--- src/rtl/datapath_ctrl_fsm.sv ---
// datapath_ctrl_fsm: multi-cycle controller for a CR16A-style regfile/ALU datapath.
// It accepts one instruction at a time, decodes R-type and I-type formats, and
// sequences the instruction through DECODE, EXEC and WRITEBACK. It also shares
// the single regfile write port with external inData loads, which take priority.
// Optional feature macro: PSR_FLAGS_EN (load psr from flags_in at the end of EXEC).
module datapath_ctrl_fsm #(
    parameter int         DATA_W   = 16,
    parameter int         NUM_REGS = 16,
    parameter logic [3:0] CMP_OP   = 4'b1011
) (
    input  logic                clk,
    input  logic                reset,
    input  logic                instr_valid,
    input  logic [15:0]         instr,
    output logic                instr_ready,
    input  logic                ext_valid,
    input  logic [3:0]          ext_addr,
    output logic                ext_ready,
    output logic [3:0]          raddrA,
    output logic [3:0]          raddrB,
    output logic [NUM_REGS-1:0] reg_en,
    output logic [1:0]          wb_sel,
    output logic [1:0]          imm_sel,
    output logic [DATA_W-1:0]   imm,
    output logic [3:0]          alu_op,
    input  logic [4:0]          flags_in,
    output logic [4:0]          psr,
    output logic                busy,
    output logic                done
);

    typedef enum logic [2:0] {
        S_IDLE,
        S_LOAD,
        S_DECODE,
        S_EXEC,
        S_WRITEBACK
    } state_t;

    state_t      r_state;
    state_t      w_next;
    logic [15:0] r_instr_q;
    logic [3:0]  r_ext_addr_q;

    logic                w_rtype;
    logic                w_nop;
    logic                w_no_wb;
    logic [3:0]          w_alu_op;
    logic [3:0]          w_rsrc;
    logic [3:0]          w_rdest;
    logic [DATA_W-1:0]   w_imm_ext;
    logic [NUM_REGS-1:0] w_rdest_onehot;
    logic [NUM_REGS-1:0] w_ext_onehot;

    // Field decode of the held instruction word.
    assign w_rtype        = (r_instr_q[15:12] == 4'h0);
    assign w_nop          = (r_instr_q == 16'h0000);
    assign w_alu_op       = w_rtype ? r_instr_q[7:4] : r_instr_q[15:12];
    assign w_rsrc         = w_rtype ? r_instr_q[3:0] : 4'h0;
    assign w_rdest        = r_instr_q[11:8];
    assign w_imm_ext      = {{(DATA_W-8){r_instr_q[7]}}, r_instr_q[7:0]};
    assign w_no_wb        = w_nop || (w_alu_op == CMP_OP);
    assign w_rdest_onehot = NUM_REGS'(1) << w_rdest;
    assign w_ext_onehot   = NUM_REGS'(1) << r_ext_addr_q;

    // State register plus capture of the accepted instruction / load address.
    always_ff @(posedge clk) begin
        if (reset) begin
            r_state      <= S_IDLE;
            r_instr_q    <= '0;
            r_ext_addr_q <= '0;
        end else begin
            r_state <= w_next;
            if (r_state == S_IDLE) begin
                if (ext_valid) begin
                    r_ext_addr_q <= ext_addr;
                end else if (instr_valid) begin
                    r_instr_q <= instr;
                end
            end
        end
    end

`ifdef PSR_FLAGS_EN
    logic [4:0] r_psr;

    // Status flags: captured from the ALU at the end of EXEC, NOP excluded.
    always_ff @(posedge clk) begin
        if (reset) begin
            r_psr <= '0;
        end else if ((r_state == S_EXEC) && !w_nop) begin
            r_psr <= flags_in;
        end
    end

    assign psr = reset ? 5'b0 : r_psr;
`else
    logic w_flags_unused;
    assign w_flags_unused = ^flags_in;
    assign psr            = '0;
`endif

    // Next-state and control outputs; everything is forced low during reset.
    always_comb begin
        w_next      = r_state;
        instr_ready = 1'b0;
        ext_ready   = 1'b0;
        raddrA      = '0;
        raddrB      = '0;
        reg_en      = '0;
        wb_sel      = 2'b00;
        imm_sel     = 2'b00;
        imm         = '0;
        alu_op      = '0;
        busy        = 1'b0;
        done        = 1'b0;

        if (!reset) begin
            busy = (r_state != S_IDLE);

            if ((r_state == S_DECODE) || (r_state == S_EXEC) || (r_state == S_WRITEBACK)) begin
                raddrA  = w_rdest;
                raddrB  = w_rsrc;
                alu_op  = w_alu_op;
                imm_sel = w_rtype ? 2'b01 : 2'b10;
                imm     = w_rtype ? '0 : w_imm_ext;
            end

            case (r_state)
                S_IDLE: begin
                    ext_ready   = ext_valid;
                    instr_ready = ~ext_valid;
                    if (ext_valid) begin
                        w_next = S_LOAD;
                    end else if (instr_valid) begin
                        w_next = S_DECODE;
                    end
                end
                S_LOAD: begin
                    wb_sel = 2'b01;
                    reg_en = w_ext_onehot;
                    w_next = S_IDLE;
                end
                S_DECODE: begin
                    w_next = S_EXEC;
                end
                S_EXEC: begin
                    w_next = S_WRITEBACK;
                end
                S_WRITEBACK: begin
                    done = 1'b1;
                    if (!w_no_wb) begin
                        wb_sel = 2'b10;
                        reg_en = w_rdest_onehot;
                    end
                    w_next = S_IDLE;
                end
                default: begin
                    w_next = S_IDLE;
                end
            endcase
        end
    end

endmodule

--- config.mk ---
export PLATFORM = asap7
export DESIGN_NAME = datapath_ctrl_fsm
export DESIGN_NICKNAME = d
export VERILOG_FILES = /design/src/rtl/datapath_ctrl_fsm.sv
export SDC_FILE = /design/constraint.sdc
export NUM_CORES = 1
export LEC_CHECK = 0
export BUFFER_PORTS_ARGS = -buffer_cell BUFx3_ASAP7_75t_R
export CAP_MARGIN = 20
export CORE_MARGIN = 1.5
export CORE_UTILIZATION = 45
export CORNER = WC
export DETAILED_ROUTE_END_ITERATION = 6
export GPL_TIMING_DRIVEN = 0
export PLACE_DENSITY = 0.79
export SYNTH_ARGS = -nofsm -noshare
export SYNTH_HDL_FRONTEND = slang
export SYNTH_SLANG_ARGS = --single-unit
--- constraint.sdc ---
# times in ps, capacitances in fF
create_clock -name clk -period 430 [get_ports clk]
set_input_delay 43 -clock clk [delete_from_list [all_inputs] [get_ports clk]]
set_output_delay 43 -clock clk [all_outputs]
set_load 0.5 [all_outputs]
# Word-level counts from Yosys, hierarchy flattened
# Index checks and enable logic that the tools add are counted.
dict set report word_totals {
  register_bits 23
  latchBits 0
  ramBits 0
  rom_bits 0
  input_bits 29
  out_inout_bits 57
  elab_cells 51
  n_memories 0
}
dict set report op_classes {
  n_addsub 0
  multipliers 0
  div 0
  n_lt_le_gt_ge 0
  eq_ne 6
  shifts 2
  muxes 30
  bitwise_logic 1
  reduce_logical 9
}
# cell count
set ops {}
lappend ops {{16-bit two-way mux} 5}
lappend ops {{4-bit two-way mux} 8}
lappend ops {{16-bit one-hot mux with 2 select lines} 1}
lappend ops {{1-bit by 4-bit left shift with 16-bit output, first input constant} 2}
lappend ops {{16-bit logical NOT} 1}
lappend ops {{2-bit two-way mux} 5}
lappend ops {{3-bit one-hot mux with 3 select lines} 1}
lappend ops {{1-bit two-way mux} 7}
lappend ops {{3-bit by 2-bit == test with 1-bit output, second input constant} 2}
lappend ops {{3-bit two-way mux} 2}
lappend ops {{4-bit == test, second input constant} 1}
lappend ops {{4-bit logical NOT} 1}
lappend ops {{2-bit one-hot mux with 2 select lines} 1}
lappend ops {{3-bit by 1-bit == test with 1-bit output, second input constant} 1}
lappend ops {{3-bit == test, second input constant} 1}
lappend ops {{3-bit logical NOT} 1}
lappend ops {{1-bit logical OR} 3}
lappend ops {{3-bit != test, second input constant} 1}
lappend ops {{3-bit AND reduction} 1}
lappend ops {{3-bit nonzero test} 1}
lappend ops {{2-bit AND reduction} 1}
lappend ops {{1-bit inverter} 1}

# Logic depth before layout (Yosys ltp)
# Gate-level depths: netlist of run 1.
dict set report depth {
  word_depth 7
  mapped_depth 8
}

# Worst setup path before layout of run 1
# No wires, ideal clock.
dict set report synth_timing {
  kind {register to output}
  start {register r_state[0]}
  end {output port imm[10]}
  arrival_time_ps 425.1
  t_required_ps 387.0
  slack_ps -38.1
  stages_incl_launch_ff 9
  n_path_buf 3
  cell_sequence {DFFHQNx1 > NAND2x1 > OR2x2 > AO21x1 > BUFx3 > OR2x2 > BUFx2 > NOR2x1 > BUFx2}
}
dict set report synth_via {
  elab_chain_len 5
  word_cells_on_any_way 7
}
# element line
set synth_rtl {}
lappend synth_rtl {{start: declaration} 40} ;# state_t r_state;
lappend synth_rtl {{start signal: assignment} 73} ;# r_state <= w_next;
lappend synth_rtl {{3-bit by 2-bit == test with 1-bit output} 121} ;# if ((r_state == S_DECODE) || (r_state == S_EXEC) || (r_state == S_WRITEBACK)) begin
lappend synth_rtl {{1-bit logical OR} 121}
lappend synth_rtl {{1-bit logical OR *} 121}
lappend synth_rtl {{16-bit two-way mux *} 121}
lappend synth_rtl {{16-bit two-way mux *} 118} ;# if (!reset) begin
lappend synth_rtl {{end: declaration} 24} ;# output logic [DATA_W-1:0] imm,
# Mark *: on every way between the ends. The rest lies on a longest branch, timed or not.

# Worst setup path after layout of run 1
dict set report layout_timing {
  start {register r_instr_q[12]}
  end {output port reg_en[13]}
}
dict set report layout_via {
  elab_chain_len 7
  word_cells_on_any_way 8
}
# element line
set layout_rtl {}
lappend layout_rtl {{start: declaration} 42} ;# logic [15:0] r_instr_q;
lappend layout_rtl {{start signal: assignment} 78} ;# r_instr_q <= instr;
lappend layout_rtl {{4-bit logical NOT} 56} ;# assign w_rtype = (r_instr_q[15:12] == 4'h0);
lappend layout_rtl {{4-bit two-way mux} 58} ;# assign w_alu_op = w_rtype ? r_instr_q[7:4] : r_instr_q[15:12];
lappend layout_rtl {{4-bit == test} 62} ;# assign w_no_wb = w_nop || (w_alu_op == CMP_OP);
lappend layout_rtl {{1-bit logical OR *} 62}
lappend layout_rtl {{16-bit two-way mux *} 152} ;# if (!w_no_wb) begin
lappend layout_rtl {{16-bit one-hot mux with 2 select lines *} 129} ;# case (r_state)
lappend layout_rtl {{16-bit two-way mux *} 118}
lappend layout_rtl {{end: declaration} 21} ;# output logic [NUM_REGS-1:0] reg_en,
# Marks and branches as above.

==> run metrics, run 1 <==
Slowest Stage Delay on Critical Path 112 ps; worst slew pin tran slightly below 100 ps; GRT overflow 0; Setup WS post-layout -107 ps; CP delay by family, top simple AND/OR/NAND/NOR gates; WL per Instance ~1.8 um; WS Path Type register to output port; top cells by area, synth DFFHQNx1 26%, BUFx2 13%, OA211x2 9.1%; Pre-antenna DRT Iters 3; Min-Delay Endpoint r_state[1]; startpoint types register; failing checks setup timing; status finished with violations; final core utilization 0.693; RSZ-0062 raised after global routing yes; Peak supply drop ~1800 uV; Slew Limit Fails 0; final WL around 710 um; Peak Freq ~1900 MHz; # IOs 86; period utilization 1.25; filler instances 315; Total GRT Usage 0.0763; Setup Total Neg Slack -2469 ps; Post-layout nets 380; Die ar. approximately 110 um^2; synth unique cells 24; routability-driven placement congestion ratio between 0.5 and 0.6; M4 WL about 74 um; CTS max path bufs 2; minimum clock period about 540 ps; Final Hold Fails 0; post-synth top area share 0.261; htree depth 1; # rows 27; synthesized area per cell 0.105 um^2; Reg2Reg Capture Point r_instr_q[2]; Starting Density 0.470; DRT iter0 DRCs 53; reg-to-reg slack, setup 9 ps; register area share after synthesis 0.261; Chip Width approximately 11 um; Worst Skew approximately 4.2 ps; Port Buffer Count 74; CTS sink cnt 23; FF+latch area 6.72 um^2; CP Max Fanout 4; cells on worst reg2reg path 8; Placeable Area approximately 55 um^2; Root Driver BUFx2; buffer and inverter count on the worst path 4; routed vias around 2600; max_slew headroom 0.691; Critical Path, Cell by Cell BUFx3, AND4x1, AND4x2, INVx1, AND5x2, BUFx3, AO21x1, BUFx3; crit end category output port; Worst Hold Class primary input to register; Clock transition at path regs ~65 ps; Syn Std Cell Area between 20 and 30 um^2; Slowest-stage cell, CP DFFHQNx1; Die Height 10.6 um; top sig layer M5; DP HPWL 528 um; WL M3 326 um; CP Data Required Time 387 ps; CTS tree built; Via density ~6.4; Skew-Pair Late Insertion Delay a little over 70 ps; Setup violations, final between 40 and 50; share of layout cells above drive strength 1 0.586; YS warnings 1; CTS Buf Count 3; max_cap viols 0; largest net degree at the start of global routing 14; Leakage between 0.6 and 0.7 uW; hold path cells 3; Final ANT Viol Nets 0; #FFs+latches synth 23; Hold Crit Start reset; reg-to-reg startpoint r_state[1]; post-synthesis cell count 245; Syn-to-layout area delta 47.4%; vias in the first global route 2314; M2 WL between 200 and 300 um; WP data arrival 494 ps; Multi-input gate area 15.0 um^2; Yosys top cell by area DFFHQNx1; # DRC 0; PwrDens approximately 3600 nW/um^2; first-pass GRT wire length 1110 um; most frequent CP cell BUFx3; Diodes inserted 0
==> placed cells by master (no fill, tap or decap), types with 2 or more instances in the layout <==
cell type | netlist | final
BUFx2 | 47 | 52
TIELOx1 | 1 | 5
NAND2x1 | 22 | 21
OA211x2 | 20 | 20
AND3x1 | 11 | 11
AND2x2 | 7 | 6
BUFx6f | 0 | 5
NAND2x2 | 1 | 2
OR3x1 | 8 | 7
AND4x1 | 13 | 12
OR2x2 | 3 | 2
NOR2x2 | 0 | 7
NOR2x1 | 22 | 16
AO21x1 | 11 | 10
INVx2 | 1 | 2
OA21x2 | 4 | 4
INVx1 | 26 | 24
AO32x1 | 6 | 6
OR4x1 | 3 | 3
AOI21x1 | 4 | 4
BUFx3 | 5 | 92
AND5x2 | 0 | 2
DFFHQNx1 | 23 | 22
AND5x1 | 4 | 2
==> stage by stage <==
step	setup slack, ps	instances	hold WS (ps)	power (uW)	cell area, um^2
after CTS	-98.9	403	7.75	135	37.6
after global placement	-47.7	377	73.8	101	34.2
final	-107	404	8.68	136	37.9
after global routing	-121	404	8.95	140	37.9
after floorplan	0.745	249	37.9	91.9	26.2
after detailed placement	-49.2	377	73.9	102	34.2
==> worst max-delay path by stage <==
stage,start,to,slack [ps],cells after the start
final,r_instr_q[12],reg_en[13],-107,8
after global routing,r_instr_q[13],reg_en[13],-121,7
after CTS,r_instr_q[13],reg_en[13],-99,7
after detailed placement,r_instr_q[12],reg_en[10],-49,7
after global placement,r_instr_q[12],reg_en[11],-48,7
after floorplan,r_instr_q[12],reg_en[12],0.7,6
==> logic make-up after synthesis <==
group	Yosys count	share of synthesized area
AO/OA/AOI/OAI	47	0.201
buffers and inverters	79	0.197
flip-flops	23	0.261
other	1	0.00170
AND/OR/NAND/NOR	95	0.340
==> tightest hold or removal path, delay by kind of cell <==
family	cells	cell delay (ps)
buffers and inverters	2	49
AND/OR/NAND/NOR	1	18
==> power by group <==
part,internal [uW],switching [uW]
Combinational,25.6,20.7
Clock,13.3,15.4
Sequential,54.9,5.39
==> cell type report <==
| class | instances | share of cell area |
|---|---|---|
| Timing Repair Buffer | 104 | 0.243 |
| Tap cell | 54 | 0.0415 |
| Buffer | 44 | 0.0923 |
| Tie cell | 5 | 0.00577 |
| Clock buffer | 4 | 0.0112 |
| Inverter | 27 | 0.0327 |
| Sequential cell | 23 | 0.177 |
| Multi-Input combinational cell | 143 | 0.396 |
==> layer usage <==
layer | GRT usage | up-vias
M5 | 0.0353 | 0
M7 | 0 | -
M4 | 0.0156 | 55
M3 | 0.148 | 202
M6 | 0 | 0
M1 | - | 1008
M2 | 0.171 | 1303
==> cell usage after synthesis <==
master / number
NOR2x1: 22
AO32x1: 6
BUFx3: 5
AND2x2: 7
INVx1: 26
NAND2x2: 1
AO221x2: 1
AOI21x1: 4
OR5x1: 1
AND4x1: 13
OA211x2: 20
OA21x2: 4
OR4x1: 3
BUFx2: 47
OR3x1: 8
AO21x1: 11
DFFHQNx1: 23
AND3x1: 11
OR2x2: 3
AND5x1: 4
NAND2x1: 22
INVx2: 1
TIELOx1: 1
AO22x1: 1
==> repair_timing <==
item	in CTS	in global routing
endpoints found under the setup margin	47	60
hold buffers	1	0
pin swaps	22	7
cloned	1	0
setup buffers	32	8
endpoints found under the hold margin	1	0
resized for setup	39	12
==> sequential cells by signal, summed over array words and instances (netlist names) <==
register,flops
r_ext_addr_q,4
r_state,3
r_instr_q,16
Power figures use the tool's default switching activity.
==> run 2, diff against run 1 <==
Settings changed: PLACE_DENSITY 0.79 to 0.81.
==> run 2 against run 1 <==
The flow still finishes with violations (setup timing); sequential power is essentially flat; sequential cell count is the same; critical path depth is the same; clock power is essentially flat; core utilization grew 1.8 points; cell area grew 2.6%; first-iteration DRC count grew 28%; register-to-register slack gained 6 ps; fmax shrank 0.18%; clock skew grew 1.2 ps; critical endpoint is now reg_en[8]; largest power group unchanged.
==> run metrics, run 2 (synthesis results as in run 1) <==
status finished with violations (unchanged); failing checks setup timing (unchanged); DP Worst Slack -53.3 ps (was -49.2 ps); Via density 6.54 (was 6.36); final WL 763 um (was 711 um); most common cell after layout, fill and taps aside BUFx3 (unchanged); cells on worst reg2reg path 8 (unchanged); max reg flops 16 (unchanged); vias in the first global route 2432 (was 2314); Multi-input gate area 14.9 um^2 (was 15.0 um^2); WS Path Type register to output port (unchanged); most frequent CP cell BUFx3 (unchanged); Setup WS post-layout -108 ps (was -107 ps); Slowest-stage cell, CP DFFHQNx1 (unchanged); Reg2Reg Capture Point r_instr_q[12] (was r_instr_q[2]); worst slew pin tran 97.3 ps (was 99.0 ps); WL per Instance 1.83 um (was 1.76 um); Slowest Stage Delay on Critical Path 103 ps (was 112 ps); Peak supply drop 1410 uV (was 1780 uV); routed vias 2727 (was 2568); Clock transition at path regs 63 ps (was 65 ps); max_slew headroom 0.696 (was 0.691); WP data arrival 495 ps (was 494 ps); routability-driven placement congestion ratio 0.542 (was 0.517); leading registers by flop count r_instr_q (16), r_ext_addr_q (4), r_state (3) (unchanged); Fin Hold WS 10.6 ps (was 8.68 ps); Starting Density 0.470 (unchanged); Setup violations, final 39 (was 47); Crit. Startpoint r_instr_q[12] (unchanged); DRT iter0 DRCs 68 (was 53); Hold Crit Start reset (unchanged); global-route M2 utilization 0.156 (was 0.171); Skew-Pair Late Insertion Delay 72 ps (about the same); Worst Hold Class primary input to register (unchanged); DP HPWL 543 um (was 528 um); first-pass GRT wire length 1130 um (was 1110 um); Diodes inserted 0 (unchanged); CTS tree built (unchanged); Placeable Area 54.7 um^2 (unchanged); buffer and inverter count on the worst path 3 (was 4); M4 Usage GRT 0.0185 (was 0.0156); Chip Width 10.6 um (unchanged); Syn-to-layout area delta 51.2% (was 47.4%); most frequent cells in the layout 91 x BUFx3, 65 x BUFx2, 23 x INVx1 (was 92 x BUFx3, 52 x BUFx2, 24 x INVx1); CP Max Fanout 7 (was 4); hold path cells 3 (unchanged); Post-layout nets 393 (was 380); share of layout cells above drive strength 1 0.614 (was 0.586); Biggest register r_instr_q (unchanged); filler instances 291 (was 315); Die ar. 112 um^2 (unchanged); CP delay by family, top compound AO/OA/AOI/OAI gates (was simple AND/OR/NAND/NOR gates); Critical Path, Cell by Cell BUFx3, NAND2x2, OR3x1, AO221x2, AND5x2, BUFx3, AO22x2, BUFx3 (was BUFx3, AND4x1, AND4x2, INVx1, AND5x2, BUFx3, AO21x1, BUFx3); reg-to-reg startpoint r_state[1] (unchanged); Die Height 10.6 um (unchanged); PwrDens 3570 nW/um^2 (was 3590 nW/um^2); Worst Skew 5.41 ps (was 4.17 ps); Slew Limit Fails 0 (unchanged); htree depth 1 (unchanged); Final Hold Fails 0 (unchanged); FF+latch area 6.74 um^2 (was 6.72 um^2); routing usage on M3 0.169 (was 0.148); # rows 27 (unchanged); reg-to-reg slack, setup 15 ps (was 9 ps); Port Buffer Count 74 (unchanged); CTS Buf Count 3 (unchanged); CTS sink cnt 23 (unchanged); RSZ-0062 raised after global routing yes (unchanged); max_cap viols 0 (unchanged); CP Data Required Time 387 ps (about the same); # DRC 0 (unchanged); GRT Max-Usage Layer M3 (was M2); Root Driver BUFx2 (unchanged); Pre-antenna DRT Iters 3 (unchanged); # IOs 86 (unchanged); CTS max path bufs 2 (unchanged); Total GRT Usage 0.0781 (was 0.0763); crit end category output port (unchanged); minimum clock period 538 ps (was 537 ps); Leakage 0.668 uW (was 0.651 uW); period utilization 1.25 (about the same); largest net degree at the start of global routing 14 (unchanged); GRT overflow 0 (unchanged); startpoint types register (unchanged); Peak Freq 1860 MHz (about the same); Final ANT Viol Nets 0 (unchanged); Min-Delay Endpoint r_state[1] (unchanged)
run 2: changes by cell type in the layout (fill, tap and decap cells not counted), sizes merged:
cell,before,now
BUF,152,165
run 2: final cells by class:
type	count	share of cell area
buffer	44	0.0904
sequential	23	0.173
tie	5	0.00562
clock buffer	4	0.0109
inverter	27	0.0326
multi-input combinational	143	0.383
timing repair buffer	117	0.264
tap	54	0.0405
run 2: how the worst max path moves through the flow:
stage                       endpoint  cells past startpoint
after floorplan           reg_en[12]                      6
after global placement    reg_en[10]                      7
after detailed placement  reg_en[10]                      7
after CTS                  reg_en[8]                      7
after global routing       reg_en[8]                      8
final                      reg_en[8]                      8
run 2: worst register-to-register path: stages, from the launching register on:
cell      delay, ps
DFFHQNx1         97
NAND2x1          22
BUFx2            34
OR4x1            61
BUFx3            40
BUFx2            54
NAND2x1          25
OA211x2          41
BUFx2            26
run 2: per-stage QoR:
stage / power, uW / std cells / TNS, ps / utilization / cell area, um^2
global route: 143 / 417 / -2925 / 0.711 / 38.9
floorplan: 91.9 / 249 / 0 / - / 26.2
global placement: 101 / 377 / -597 / 0.626 / 34.2
CTS: 135 / 405 / -2603 / 0.690 / 37.7
finish: 139 / 417 / -2376 / 0.711 / 38.9
detailed placement: 102 / 377 / -684 / 0.626 / 34.2
run 2: report_power, final:
part / leakage, uW / switching, uW / internal (uW) / total (uW)
Sequential: 0.0636 / 5.23 / 55.0 / 60.3
Combinational: 0.597 / 21.9 / 27.4 / 49.9
Clock: 0.00707 / 15.2 / 13.3 / 28.5
Total: 0.668 / 42.3 / 95.7 / 139
run 2: repair_timing:
item / 4_1_cts / 5_1_grt
cloned: 1 / 0
setup buffers: 28 / 14
gates resized for setup: 36 / 12
endpoints found under the hold margin: 1 / 0
pin swaps: 21 / 9
endpoints found under the setup margin: 47 / 59
hold buffers: 1 / 0
run 2: metal layers:
metal  wire length [um]  up-vias
M5                   52        0
M2                  245     1377
M6                    0        0
M1                    -     1034
M4                   84       62
M3                  380      254
M7                    0        -
